`config.mk`:
```
export PLATFORM = ihp-sg13g2
export DESIGN_NAME = pcm_to_i2s
export DESIGN_NICKNAME = d
export VERILOG_FILES = /design/src/rtl/pcm_to_i2s.sv
export SDC_FILE = /design/constraint.sdc
export NUM_CORES = 1
export LEC_CHECK = 0
export ABC_AREA = 1
export BUFFER_PORTS_ARGS = -buffer_cell sg13g2_buf_4
export CORE_UTILIZATION = 52
export CTS_CLUSTER_DIAMETER = 40
export DETAILED_ROUTE_END_ITERATION = 10
export MAX_ROUTING_LAYER = Metal4
export PLACE_DENSITY = 0.77
export SYNTH_ARGS = -nofsm -noshare
export SYNTH_HDL_FRONTEND = slang
export SYNTH_SLANG_ARGS = --single-unit
```
`constraint.sdc`:
```
create_clock -name clk -period 1.2 [get_ports clk]
set_clock_uncertainty 0.2 [all_clocks]
set_input_delay 0.36 -clock clk [delete_from_list [all_inputs] [get_ports clk]]
set_output_delay 0.36 -clock clk [all_outputs]
set_load 0.03 [all_outputs]
```
`src/rtl/pcm_to_i2s.sv`:
```
// pcm_to_i2s: Philips I2S master transmitter. Serialises stereo PCM pairs
// MSB-first, with SCK and WS derived from clk by an integer divider.
module pcm_to_i2s #(
  parameter int NUMBER_OF_BITS = 8,
  parameter int SLOT_BITS      = 32,
  parameter int SCK_DIV        = 1
) (
  input  logic                      clk,
  input  logic                      reset,
  input  logic [NUMBER_OF_BITS-1:0] sample_left,
  input  logic [NUMBER_OF_BITS-1:0] sample_right,
  input  logic                      sample_valid,
  output logic                      sample_ready,
  output logic                      sck,
  output logic                      ws,
  output logic                      sd,
  output logic                      frame_start,
  output logic                      underrun
);

  localparam int DIV_W = (SCK_DIV > 1) ? $clog2(SCK_DIV) : 1;
  localparam int BIT_W = $clog2(2 * SLOT_BITS);

  localparam logic [DIV_W-1:0] DIV_LAST    = DIV_W'(SCK_DIV - 1);
  localparam logic [DIV_W-1:0] DIV_ONE     = DIV_W'(1);
  localparam logic [DIV_W-1:0] DIV_ZERO    = DIV_W'(0);
  localparam logic [BIT_W-1:0] BIT_LAST    = BIT_W'(2 * SLOT_BITS - 1);
  localparam logic [BIT_W-1:0] BIT_ONE     = BIT_W'(1);
  localparam logic [BIT_W-1:0] BIT_ZERO    = BIT_W'(0);
  localparam logic [BIT_W-1:0] LEFT_FIRST  = BIT_W'(1);
  localparam logic [BIT_W-1:0] LEFT_LAST   = BIT_W'(NUMBER_OF_BITS);
  localparam logic [BIT_W-1:0] RIGHT_SLOT  = BIT_W'(SLOT_BITS);
  localparam logic [BIT_W-1:0] RIGHT_FIRST = BIT_W'(SLOT_BITS + 1);
  localparam logic [BIT_W-1:0] RIGHT_LAST  = BIT_W'(SLOT_BITS + NUMBER_OF_BITS);
  localparam logic [NUMBER_OF_BITS-1:0] PCM_ZERO = {NUMBER_OF_BITS{1'b0}};

  logic [DIV_W-1:0]          div_cnt_r;
  logic                      sck_r;
  logic [BIT_W-1:0]          bit_cnt_r;
  logic                      ws_r;
  logic                      sd_r;
  logic [NUMBER_OF_BITS-1:0] left_shift_r;
  logic [NUMBER_OF_BITS-1:0] right_shift_r;
  logic [NUMBER_OF_BITS-1:0] hold_left_r;
  logic [NUMBER_OF_BITS-1:0] hold_right_r;
  logic                      hold_full_r;
  logic                      ready_r;
  logic                      frame_start_r;
  logic                      underrun_r;

  logic                      div_wrap_s;
  logic                      fall_s;
  logic [BIT_W-1:0]          bit_nxt_s;
  logic                      load_s;
  logic                      left_bit_s;
  logic                      right_bit_s;
  logic                      transfer_s;

  // Divider wrap, SCK fall detection, next bit position and handshake decode
  always_comb begin
    div_wrap_s = (div_cnt_r == DIV_LAST);
    fall_s     = div_wrap_s && sck_r;
    if (bit_cnt_r == BIT_LAST) begin
      bit_nxt_s = BIT_ZERO;
    end else begin
      bit_nxt_s = bit_cnt_r + BIT_ONE;
    end
    load_s      = fall_s && (bit_nxt_s == BIT_ZERO);
    left_bit_s  = (bit_nxt_s >= LEFT_FIRST) && (bit_nxt_s <= LEFT_LAST);
    right_bit_s = (bit_nxt_s >= RIGHT_FIRST) && (bit_nxt_s <= RIGHT_LAST);
    transfer_s  = sample_valid && ready_r;
  end

  // SCK divider: toggle sck every SCK_DIV clk cycles
  always_ff @(posedge clk) begin
    if (reset) begin
      div_cnt_r <= DIV_ZERO;
      sck_r     <= 1'b0;
    end else if (div_wrap_s) begin
      div_cnt_r <= DIV_ZERO;
      sck_r     <= ~sck_r;
    end else begin
      div_cnt_r <= div_cnt_r + DIV_ONE;
    end
  end

  // Bit position, WS/SD launch on SCK falls, and frame load into the shifters
  always_ff @(posedge clk) begin
    if (reset) begin
      bit_cnt_r     <= BIT_LAST;
      ws_r          <= 1'b0;
      sd_r          <= 1'b0;
      left_shift_r  <= PCM_ZERO;
      right_shift_r <= PCM_ZERO;
      frame_start_r <= 1'b0;
      underrun_r    <= 1'b0;
    end else begin
      frame_start_r <= 1'b0;
      underrun_r    <= 1'b0;
      if (fall_s) begin
        bit_cnt_r <= bit_nxt_s;
        ws_r      <= (bit_nxt_s >= RIGHT_SLOT);
        if (load_s) begin
          // An empty holding register at load time sends a silent frame
          sd_r          <= 1'b0;
          frame_start_r <= 1'b1;
          underrun_r    <= ~hold_full_r;
          left_shift_r  <= hold_full_r ? hold_left_r : PCM_ZERO;
          right_shift_r <= hold_full_r ? hold_right_r : PCM_ZERO;
        end else if (left_bit_s) begin
          sd_r         <= left_shift_r[NUMBER_OF_BITS-1];
          left_shift_r <= left_shift_r << 1'b1;
        end else if (right_bit_s) begin
          sd_r          <= right_shift_r[NUMBER_OF_BITS-1];
          right_shift_r <= right_shift_r << 1'b1;
        end else begin
          sd_r <= 1'b0;
        end
      end else begin
        sd_r <= sd_r;
      end
    end
  end

  // Holding register and ready: a load sees the state before a same-edge transfer
  always_ff @(posedge clk) begin
    if (reset) begin
      hold_left_r  <= PCM_ZERO;
      hold_right_r <= PCM_ZERO;
      hold_full_r  <= 1'b0;
      ready_r      <= 1'b1;
    end else begin
      if (transfer_s) begin
        hold_left_r  <= sample_left;
        hold_right_r <= sample_right;
        hold_full_r  <= 1'b1;
      end else if (load_s) begin
        hold_full_r <= 1'b0;
      end else begin
        hold_full_r <= hold_full_r;
      end
      ready_r <= transfer_s ? 1'b0 : ~hold_full_r;
    end
  end

  assign sample_ready = ready_r;
  assign sck          = sck_r;
  assign ws           = ws_r;
  assign sd           = sd_r;
  assign frame_start  = frame_start_r;
  assign underrun     = underrun_r;

endmodule

```
== After elaboration in Yosys (flattened, before gate mapping) ==
Cells that the tools add are included.
W data, S select, Z words.
Operators by class
  add/subtract/negate cells: 2
  bitwise gates (word level): 5
  order comparisons: 5
  multiplexer cells: 15
  reduce and logical (&&, ||, !) cells: 14
  equality and inequality tests: 2
Operators with widths (number)
  $mux W8: 7
  $ge A6 B6 Y1 const B: 2
  $mux W1: 7
  $add A6 B1 Y6 const B: 1
  $eq A6 B6 Y1 const B: 1
  $ge A6 B1 Y1 const B: 1
  $le A6 B4 Y1 const B: 1
  $le A6 B6 Y1 const B: 1
  $logic_not A6 Y1: 1
  $mux W6: 1
  $reduce_bool A2 Y1: 3
  $logic_and A1 B1 Y1: 5
  $not A1 Y1: 5
  $reduce_or A2 Y1: 2
  $reduce_and A3 Y1: 1
  $reduce_or A3 Y1: 1
  $ne A2 B2 Y1 const B: 1
  $reduce_and A2 Y1: 1
  $add A1 B1 Y1 const B: 1
Storage, ports and cells
  input port bits: 19
  bits in registers: 46
  word-level logic and storage cells: 56
  output and inout port bits: 6

== Longest topological paths before layout ==
Gate-level depths: netlist (run 1).
  depth in word-level cells: 7
  mapped depth: 8

== Worst setup path before layout (run 1) ==
No wires, ideal clock.
  kind: register to register
  start point: register sck_r (netlist: sck)
  end point: register left_shift_r[1]
  stages on the path, launching flop included: 8
  clock period less this slack: 1305 ps
  library setup time: 118 ps
  data arrival time: 987 ps
  setup slack: -105 ps
  buffers on the path: 1
  cell sequence: dfrbpq_1 -> nand2_2 -> nor2_2 -> nor2b_2 -> buf_2 -> a21oi_1 -> nor2_1 -> nor2_1
On the way
  longest elaborated chain between the ends: 4
Ends and longest elaborated chain
  start, declared: line 38  | logic sck_r;
  start signal, assigned: line 81  | sck_r <= ~sck_r;
  $logic_and A1 B1 Y1 (*): line 62  | fall_s = div_wrap_s && sck_r;
  $logic_and A1 B1 Y1: line 68  | load_s = fall_s && (bit_nxt_s == BIT_ZERO);
  $reduce_bool A2 Y1 (no line)
  $reduce_and A2 Y1 (no line)
  end signal, assigned: line 108  | left_shift_r <= hold_full_r ? hold_left_r : PCM_ZERO;
  end signal, assigned: line 112  | left_shift_r <= left_shift_r << 1'b1;
  end, declared: line 42  | logic [NUMBER_OF_BITS-1:0] left_shift_r;
Mark *: on every way between the ends. The rest lies on a longest branch, timed or not.
A chain may end at the register's enable or synchronous reset.

== Worst setup path after layout (run 1) ==
  start point: register bit_cnt_r[3]
  end point: register left_shift_r[5]
On the way
  longest elaborated chain between the ends: 6
Ends and longest elaborated chain
  start, declared: line 39  | logic [BIT_W-1:0] bit_cnt_r;
  start signal, assigned: line 101  | bit_cnt_r <= bit_nxt_s;
  $add A6 B1 Y6 or $eq A6 B6 Y1 (tied branches): line 66, 63
  $mux W6 (*): line 63  | if (bit_cnt_r == BIT_LAST) begin
  $ge A6 B1 Y1 (tied with other cells): line 69  | left_bit_s = (bit_nxt_s >= LEFT_FIRST) && (bit_nxt_s <= LEFT_LAST);
  $logic_and A1 B1 Y1, on equally long branches: line 69, 68
  $reduce_bool A2 Y1 (no line)
  $reduce_and A2 Y1 (no line)
Marks and branches as above.

==> flow_metrics.py, run 1 <==
metrics = {
    "yosys": {
        "synth_top_area_cell": "dfrbpq_1",
        "yosysWarnings": 1,
        "ys_types": 23,
        "ys_seq_area_share_pct": 56.0,
        "yosysMostFrequentCell": "nor2_1",
        "synth_top_flop_cell": "dfrbpq_1",
        "postSynthAreaPerCell_um2": 14.9,
        "synthTopCellsByCount": "nor2_1 (50), dfrbpq_1 (46), a21oi_1 (38), inv_1 (38), nand2_1 (28)",
        "synth_cells": 270,
        "synth-seq-cells": 46,
        "netlist_area_um2": 4030,
        "synth_area_leaders": "dfrbpq_1 (56%), nor2_1 (9.0%), a21oi_1 (8.6%)",
        "synth_top_area_share_pct": 56.0,
    },
    "die": {
        "die_area_um2": 15100,
        "ios": 25,
        "taps": 0,
        "die_y_um": 123,
        "core_um2": 7260,
        "die_x_um": 123,
        "row_count": 22,
        "start_util_pct": 55.4,
    },
    "layout": {
        "utilization_pct": 72.7,
        "finalInstanceArea_um2": 5280,
        "fillers": 355,
        "final_layout_size_suffix_gt1_share_pct": 18.7,
        "area_growth_pct": 31.2,
        "layout.nets": 405,
        "fin_cells": 391,
        "antenna_cells": 0,
    },
    "critical_path": {
        "worstSetupStartpointType": "flip-flop",
        "end_kind": "flip-flop",
        "rr_worst_depth": 8,
        "path_cells": "buf_1 -> nor2_1 -> buf_2 -> nand3_1 -> buf_4 -> nand3_1 -> nand2_1 -> nor2_1",
        "critPathMaxStageDelay_ns": 0.20,
        "worst-path-max-fanout": 8,
        "arrival_ns": 1.07,
        "r2r_slack_ns": 0.04,
        "r2r-start": "bit_cnt_r[3]$_SDFFE_PP1P_",
        "required_ns": 1.11,
        "cp-startpoint": "bit_cnt_r[3]$_SDFFE_PP1P_",
        "timing.rr.end": "left_shift_r[5]$_SDFFE_PP0P_",
        "path_class": "reg -> reg",
        "critPathSlowestCell": "dfrbpq_2",
    },
    "sta": {
        "drv_slew": 0,
        "period_share_pct": 97.0,
        "slew_headroom_pct": 93.6,
        "setup_violations": 0,
        "period_needed_ns": 1.16,
        "rsz0062_at_grt": "true",
        "tightest_slew_ns": 0.161,
        "drv_fanout": 0,
        "fmax_mhz": 859,
        "hold_violations": 0,
        "fin_ws_ns": 0.0360,
    },
    "power_and_ir_drop": {
        "irDropWorstVdd_mv": 4.73,
        "p_total_mw": 3.21,
        "p_clk_share_pct": 20.8,
        "seq_power_share_pct": 68.6,
        "power_density_nw_per_um2": 607,
        "intPower_mw": 2.65,
        "switching_share_pct": 17.4,
        "p_switching_mw": 0.557,
        "leakage_nw": 152,
        "comb_power_share_pct": 10.6,
    },
    "cts": {
        "htree_levels": 3,
        "cts.clk_slew.worst_paths_ns": 0.05,
        "clockBufferDepth": 2,
        "cts.sinks": 46,
        "clk_root_buffer_cell": "buf_4",
        "clkLatencyLatePin_ns": 0.23,
        "cts_buffers": 9,
        "tritoncts": "built",
    },
    "min_path": {
        "whs_endpoint": "hold_right_r[3]$_SDFFE_PP0P_",
        "hp-class": "reg -> reg",
        "hold_depth": 2,
        "min_from": "hold_right_r[3]$_SDFFE_PP0P_",
    },
    "route": {
        "via_count": 1898,
        "first_pass_iters": 4,
        "ant_nets": 0,
        "avgRoutedWirePerCell_um": 17.0,
        "drtIter0Drc": 80,
        "wl_um": 6650,
        "drc": 0,
        "viasPerCell": 4.85,
    },
    "status": {
        "status": "completed",
    },
    "grt": {
        "antenna_found_initial": 0,
        "grt_max_degree": 9,
        "gr-usage-all-layers_pct": 8.80,
        "grt_pass1_wl_um": 10900,
        "overflow": 0,
        "grt_pass1_vias": 1973,
    },
    "placement": {
        "dpl.hpwl_um": 4990,
        "post-place-ws_ns": -0.0122,
        "gp_congestion": 0.585,
        "placed_area_um2": 4970,
        "numPortBuffers": 24,
        "place_inst": 368,
    },
    "job": {
        "max_cap_violations": 0,
    },
}
-- power groups by stage --
stage / sequential [mW] / combinational, mW / clock (mW)
floorplan: 2.22 / 0.182 / 0
global placement: 2.22 / 0.304 / 0
detailed placement: 2.22 / 0.309 / 0
CTS: 2.19 / 0.317 / 0.689
global route: 2.20 / 0.384 / 0.744
finish: 2.20 / 0.340 / 0.668
-- kinds of logic (layout without fill, tap and decap cells) --
kind of cell | Yosys count | count (layout) | share of synthesized area [%]
flip-flops | 46 | 46 | 56.0
XOR/XNOR | 2 | 2 | 0.721
AND/OR/NAND/NOR | 113 | 113 | 22.5
buffers and inverters | 50 | 126 | 7.57
other | 2 | 47 | 0.361
AO/OA/AOI/OAI | 57 | 57 | 12.8
-- state kept, by name, summed over array words and instances, names as in the netlist --
name / count
hold_left_r: 8
hold_full_r: 1
right_shift_r: 8
hold_right_r: 8
sck: 1
div_cnt_r: 1
ws: 1
sample_ready: 1
bit_cnt_r: 6
sd: 1
underrun: 1
frame_start: 1
left_shift_r: 8
-- critical path, delay by kind of cell (launching register included) --
family	cells	cell delay, ns
simple gates	5	0.34
buf+inv	3	0.29
flops	1	0.20
-- per-stage QoR --
step,hold slack (ns),setup TNS (ns)
floorplan,0.0657,-0.412
global placement,0.0799,0
detailed placement,0.0813,-0.0425
CTS,0.0950,0
global route,0.112,-0.272
finish,0.0936,0
-- worst max path at each step --
stage	endpoint	slack, ns	cells after the start
3_5_place_dp	right_shift_r[3]$_SDFFE_PP0P_	-0.01	5
2_1_floorplan	right_shift_r[5]$_SDFFE_PP0P_	-0.03	7
3_3_place_gp	right_shift_r[2]$_SDFFE_PP0P_	0.007	5
6_report	left_shift_r[5]$_SDFFE_PP0P_	0.04	8
4_1_cts	sck	0.000005	2
5_1_grt	left_shift_r[5]$_SDFFE_PP0P_	-0.03	8
-- cell type report --
cell class | instances | area, um2 | area share, %
inverters | 39 | 216 | 4.09
repair buffers | 71 | 798 | 15.1
clock inverters | 2 | 10.9 | 0.206
multi-input cells | 172 | 1490 | 28.2
flip-flops and latches | 46 | 2260 | 42.8
clock buffers | 14 | 167 | 3.16
tie cells | 47 | 341 | 6.46
-- metal layers --
metal   vias to the layer above  GRT usage, %  wire (um)
Metal5                        -             -          0
Metal4                        0             0         93
Metal3                       12          9.67       2880
Metal2                      796          16.4       3670
Metal1                     1090             -          -
-- cell usage in the layout, fill, tap and decap left out, types with 3 or more instances in the layout --
master / Yosys / routed
dfrbpq_1: 46 / 41
nor2_2: 1 / 7
a21oi_1: 38 / 38
inv_1: 38 / 39
buf_2: 2 / 12
nand3_1: 22 / 22
nand2_2: 2 / 3
tiehi: 1 / 46
dfrbpq_2: 0 / 5
o21ai_1: 19 / 19
buf_4: 1 / 36
nand2_1: 28 / 27
buf_8: 0 / 4
nor2_1: 50 / 44
buf_1: 8 / 33
-- timing repair --
action,CTS,global route
setup buffers,0,7
hold buffers,0,0
pin swaps,1,8
endpoints found under the setup margin,5,16
cloned,0,0
resized for setup,3,20
Note: power is estimated with default switching activity, not from simulation.
==> run 2: changes to the inputs <==
==> constraint.sdc (replaced) <==
create_clock -name clk -period 1.2 [get_ports clk]
set_clock_uncertainty 0.2 [all_clocks]
set_input_delay 0.06 -clock clk [delete_from_list [all_inputs] [get_ports clk]]
set_output_delay 0.06 -clock clk [all_outputs]
set_load 0.03 [all_outputs]
==> run 2 against run 1 <==
  * The run now ends with setup timing unresolved
  * Largest power group unchanged
  * Core utilization is 4.1 points higher
  * Register-to-register slack worse by 0.06 ns
  * Worst hold slack improved by 0.0042 ns
  * Global-route usage increased by 0.073 points
  * Clock-buffer cell count did not move
  * Wire length rose by 2.3%
  * Power grew 0.80%
  * Final area increased by 5.6%
  * First-iteration DRC count is 11% higher
==> flow_metrics.py, run 2 (synthesized netlist as in run 1, its figures left out) <==
metrics = {
    "status": {
        "status": "finished with violations",
        "violations": "setup timing",
    },
    "min_path": {
        "hold_depth": 2,
        "min_from": "hold_left_r[0]$_SDFFE_PP0P_",
        "whs_endpoint": "hold_left_r[0]$_SDFFE_PP0P_",
        "hp-class": "reg -> reg",
    },
    "cts": {
        "clk_root_buffer_cell": "buf_4",
        "cts.clk_slew.worst_paths_ns": 0.05,
        "clkLatencyLatePin_ns": 0.23,
        "clockBufferDepth": 2,
        "cts_buffers": 9,
        "htree_levels": 3,
        "cts.sinks": 46,
        "tritoncts": "built",
    },
    "sta": {
        "drv_fanout": 0,
        "fin_ws_ns": -0.0251,
        "fmax_mhz": 816,
        "hold_violations": 0,
        "setup_violations": 4,
        "period_share_pct": 102,
        "tightest_slew_ns": 0.183,
        "period_needed_ns": 1.23,
        "rsz0062_at_grt": "true",
        "slew_headroom_pct": 92.7,
        "drv_slew": 0,
    },
    "die": {
        "die_x_um": 123,
        "core_um2": 7260,
        "ios": 25,
        "row_count": 22,
        "taps": 0,
        "die_area_um2": 15100,
        "start_util_pct": 55.4,
        "die_y_um": 123,
    },
    "critical_path": {
        "critPathMaxStageDelay_ns": 0.19,
        "cp_top_family": "simple AND/OR/NAND/NOR gates",
        "path_cells": "inv_2 -> nand2_2 -> nor2_2 -> nand3_1 -> buf_2 -> buf_1 -> nor2_1 -> nor2_1 -> nor2_1",
        "path_class": "reg -> reg",
        "rr_worst_depth": 9,
        "worstSetupStartpointType": "flip-flop",
        "arrival_ns": 1.13,
        "worst-path-max-fanout": 6,
        "timing.rr.end": "right_shift_r[5]$_SDFFE_PP0P_",
        "critPathBufInv": 3,
        "required_ns": 1.11,
        "end_kind": "flip-flop",
        "r2r_slack_ns": -0.03,
        "crit_path_frequent_cell": "nor2_1",
        "r2r-start": "div_cnt_r$_SDFF_PP0_",
        "critPathSlowestCell": "dfrbpq_2",
    },
    "grt": {
        "grt_pass1_wl_um": 11100,
        "grt_max_degree": 9,
        "grt_pass1_vias": 2005,
        "antenna_found_initial": 0,
        "gr-usage-all-layers_pct": 8.87,
        "overflow": 0,
    },
    "placement": {
        "gp_congestion": 0.596,
        "dpl.hpwl_um": 4830,
        "numPortBuffers": 24,
    },
    "job": {
        "max_cap_violations": 0,
    },
    "power_and_ir_drop": {
        "irDropWorstVdd_mv": 6.92,
        "leakage_nw": 140,
        "p_total_mw": 3.23,
        "power_density_nw_per_um2": 579,
    },
    "route": {
        "drtIter0Drc": 89,
        "via_count": 1954,
        "first_pass_iters": 4,
        "wl_um": 6800,
        "metal4_length_um": 87,
        "avgRoutedWirePerCell_um": 16.7,
        "dr_wl_metal3_um": 2970,
        "ant_nets": 0,
        "viasPerCell": 4.81,
        "metal2_length_um": 3740,
        "drc": 0,
    },
    "layout": {
        "final_layout_size_suffix_gt1_share_pct": 19.7,
        "layout.nets": 420,
        "final_cell_mix": "tiehi (46), dfrbpq_1 (42), inv_1 (39)",
        "utilization_pct": 76.8,
        "final_common_cell": "tiehi",
        "antenna_cells": 0,
        "area_growth_pct": 38.6,
    },
}
-- run 2: changes by cell type in the layout (fill, tap and decap cells not counted), moves of 2 or more --
| cell | delta |
|---|---|
| nor2_1 | -11 |
| dlygate4sd3_1 | +18 |
| buf_2 | -2 |
| nor2_2 | +11 |
-- run 2: how the worst max path moves through the flow --
stage,startpoint,end,slack [ns],cells after the start
floorplan,sck$_SDFFE_PP0N_,left_shift_r[1]$_SDFFE_PP0P_,-0.03,7
global placement,bit_cnt_r[4]$_SDFFE_PP1P_,left_shift_r[3]$_SDFFE_PP0P_,0.02,8
detailed placement,bit_cnt_r[4]$_SDFFE_PP1P_,right_shift_r[1]$_SDFFE_PP0P_,-0.03,9
CTS,div_cnt_r$_SDFF_PP0_,right_shift_r[1]$_SDFFE_PP0P_,0.0004,8
global route,bit_cnt_r[3]$_SDFFE_PP1P_,right_shift_r[5]$_SDFFE_PP0P_,-0.11,8
finish,div_cnt_r$_SDFF_PP0_,right_shift_r[5]$_SDFFE_PP0P_,-0.03,9
-- run 2: tightest hold or removal path, cell delays in order (launching register included) --
cell and delay [ns]:
dfrbpq_1 0.19, inv_1 0.04, a21oi_1 0.05
-- run 2: final cells by class --
type | count | area (um2)
fillers | 328 | 1690
tie cells | 47 | 341
inverters | 39 | 216
clock inverters | 2 | 10.9
flip-flops and latches | 46 | 2260
repair buffers | 86 | 1060
clock buffers | 14 | 167
multi-input cells | 172 | 1520
-- run 2: through the flow --
step	setup TNS [ns]	hold WS, ns	instances	setup slack, ns	area (um2)
3_3_place_gp	0	0.0588	360	0.0170	4910
6_report	-0.0348	0.0978	406	-0.0251	5580
3_5_place_dp	-0.0262	0.0630	360	-0.0262	4910
4_1_cts	0	0.0977	397	0.000381	5420
2_1_floorplan	-0.277	0.000602	315	-0.0277	4370
5_1_grt	-1.13	0.119	406	-0.111	5580
-- run 2: per-layer routing --
metal   global-route usage [%]  part of all wire, %
Metal5                       -                    0
Metal4                       0                  1.3
Metal3                    9.90                   44
Metal2                    16.4                   55
-- run 2: what timing repair did --
action                                 in CTS  in global routing
pin swaps                                   2                 15
endpoints found under the hold margin      24                  0
setup endpoints to repair                   7                 18
setup buffers                               3                 10
gates resized for setup                     5                 27
hold buffers                               18                  0
-- run 2: where the power goes --
| group | internal (mW) | switching, mW |
|---|---|---|
| sequential | 2.17 | 0.0263 |
| clock | 0.327 | 0.336 |
| combinational | 0.172 | 0.198 |
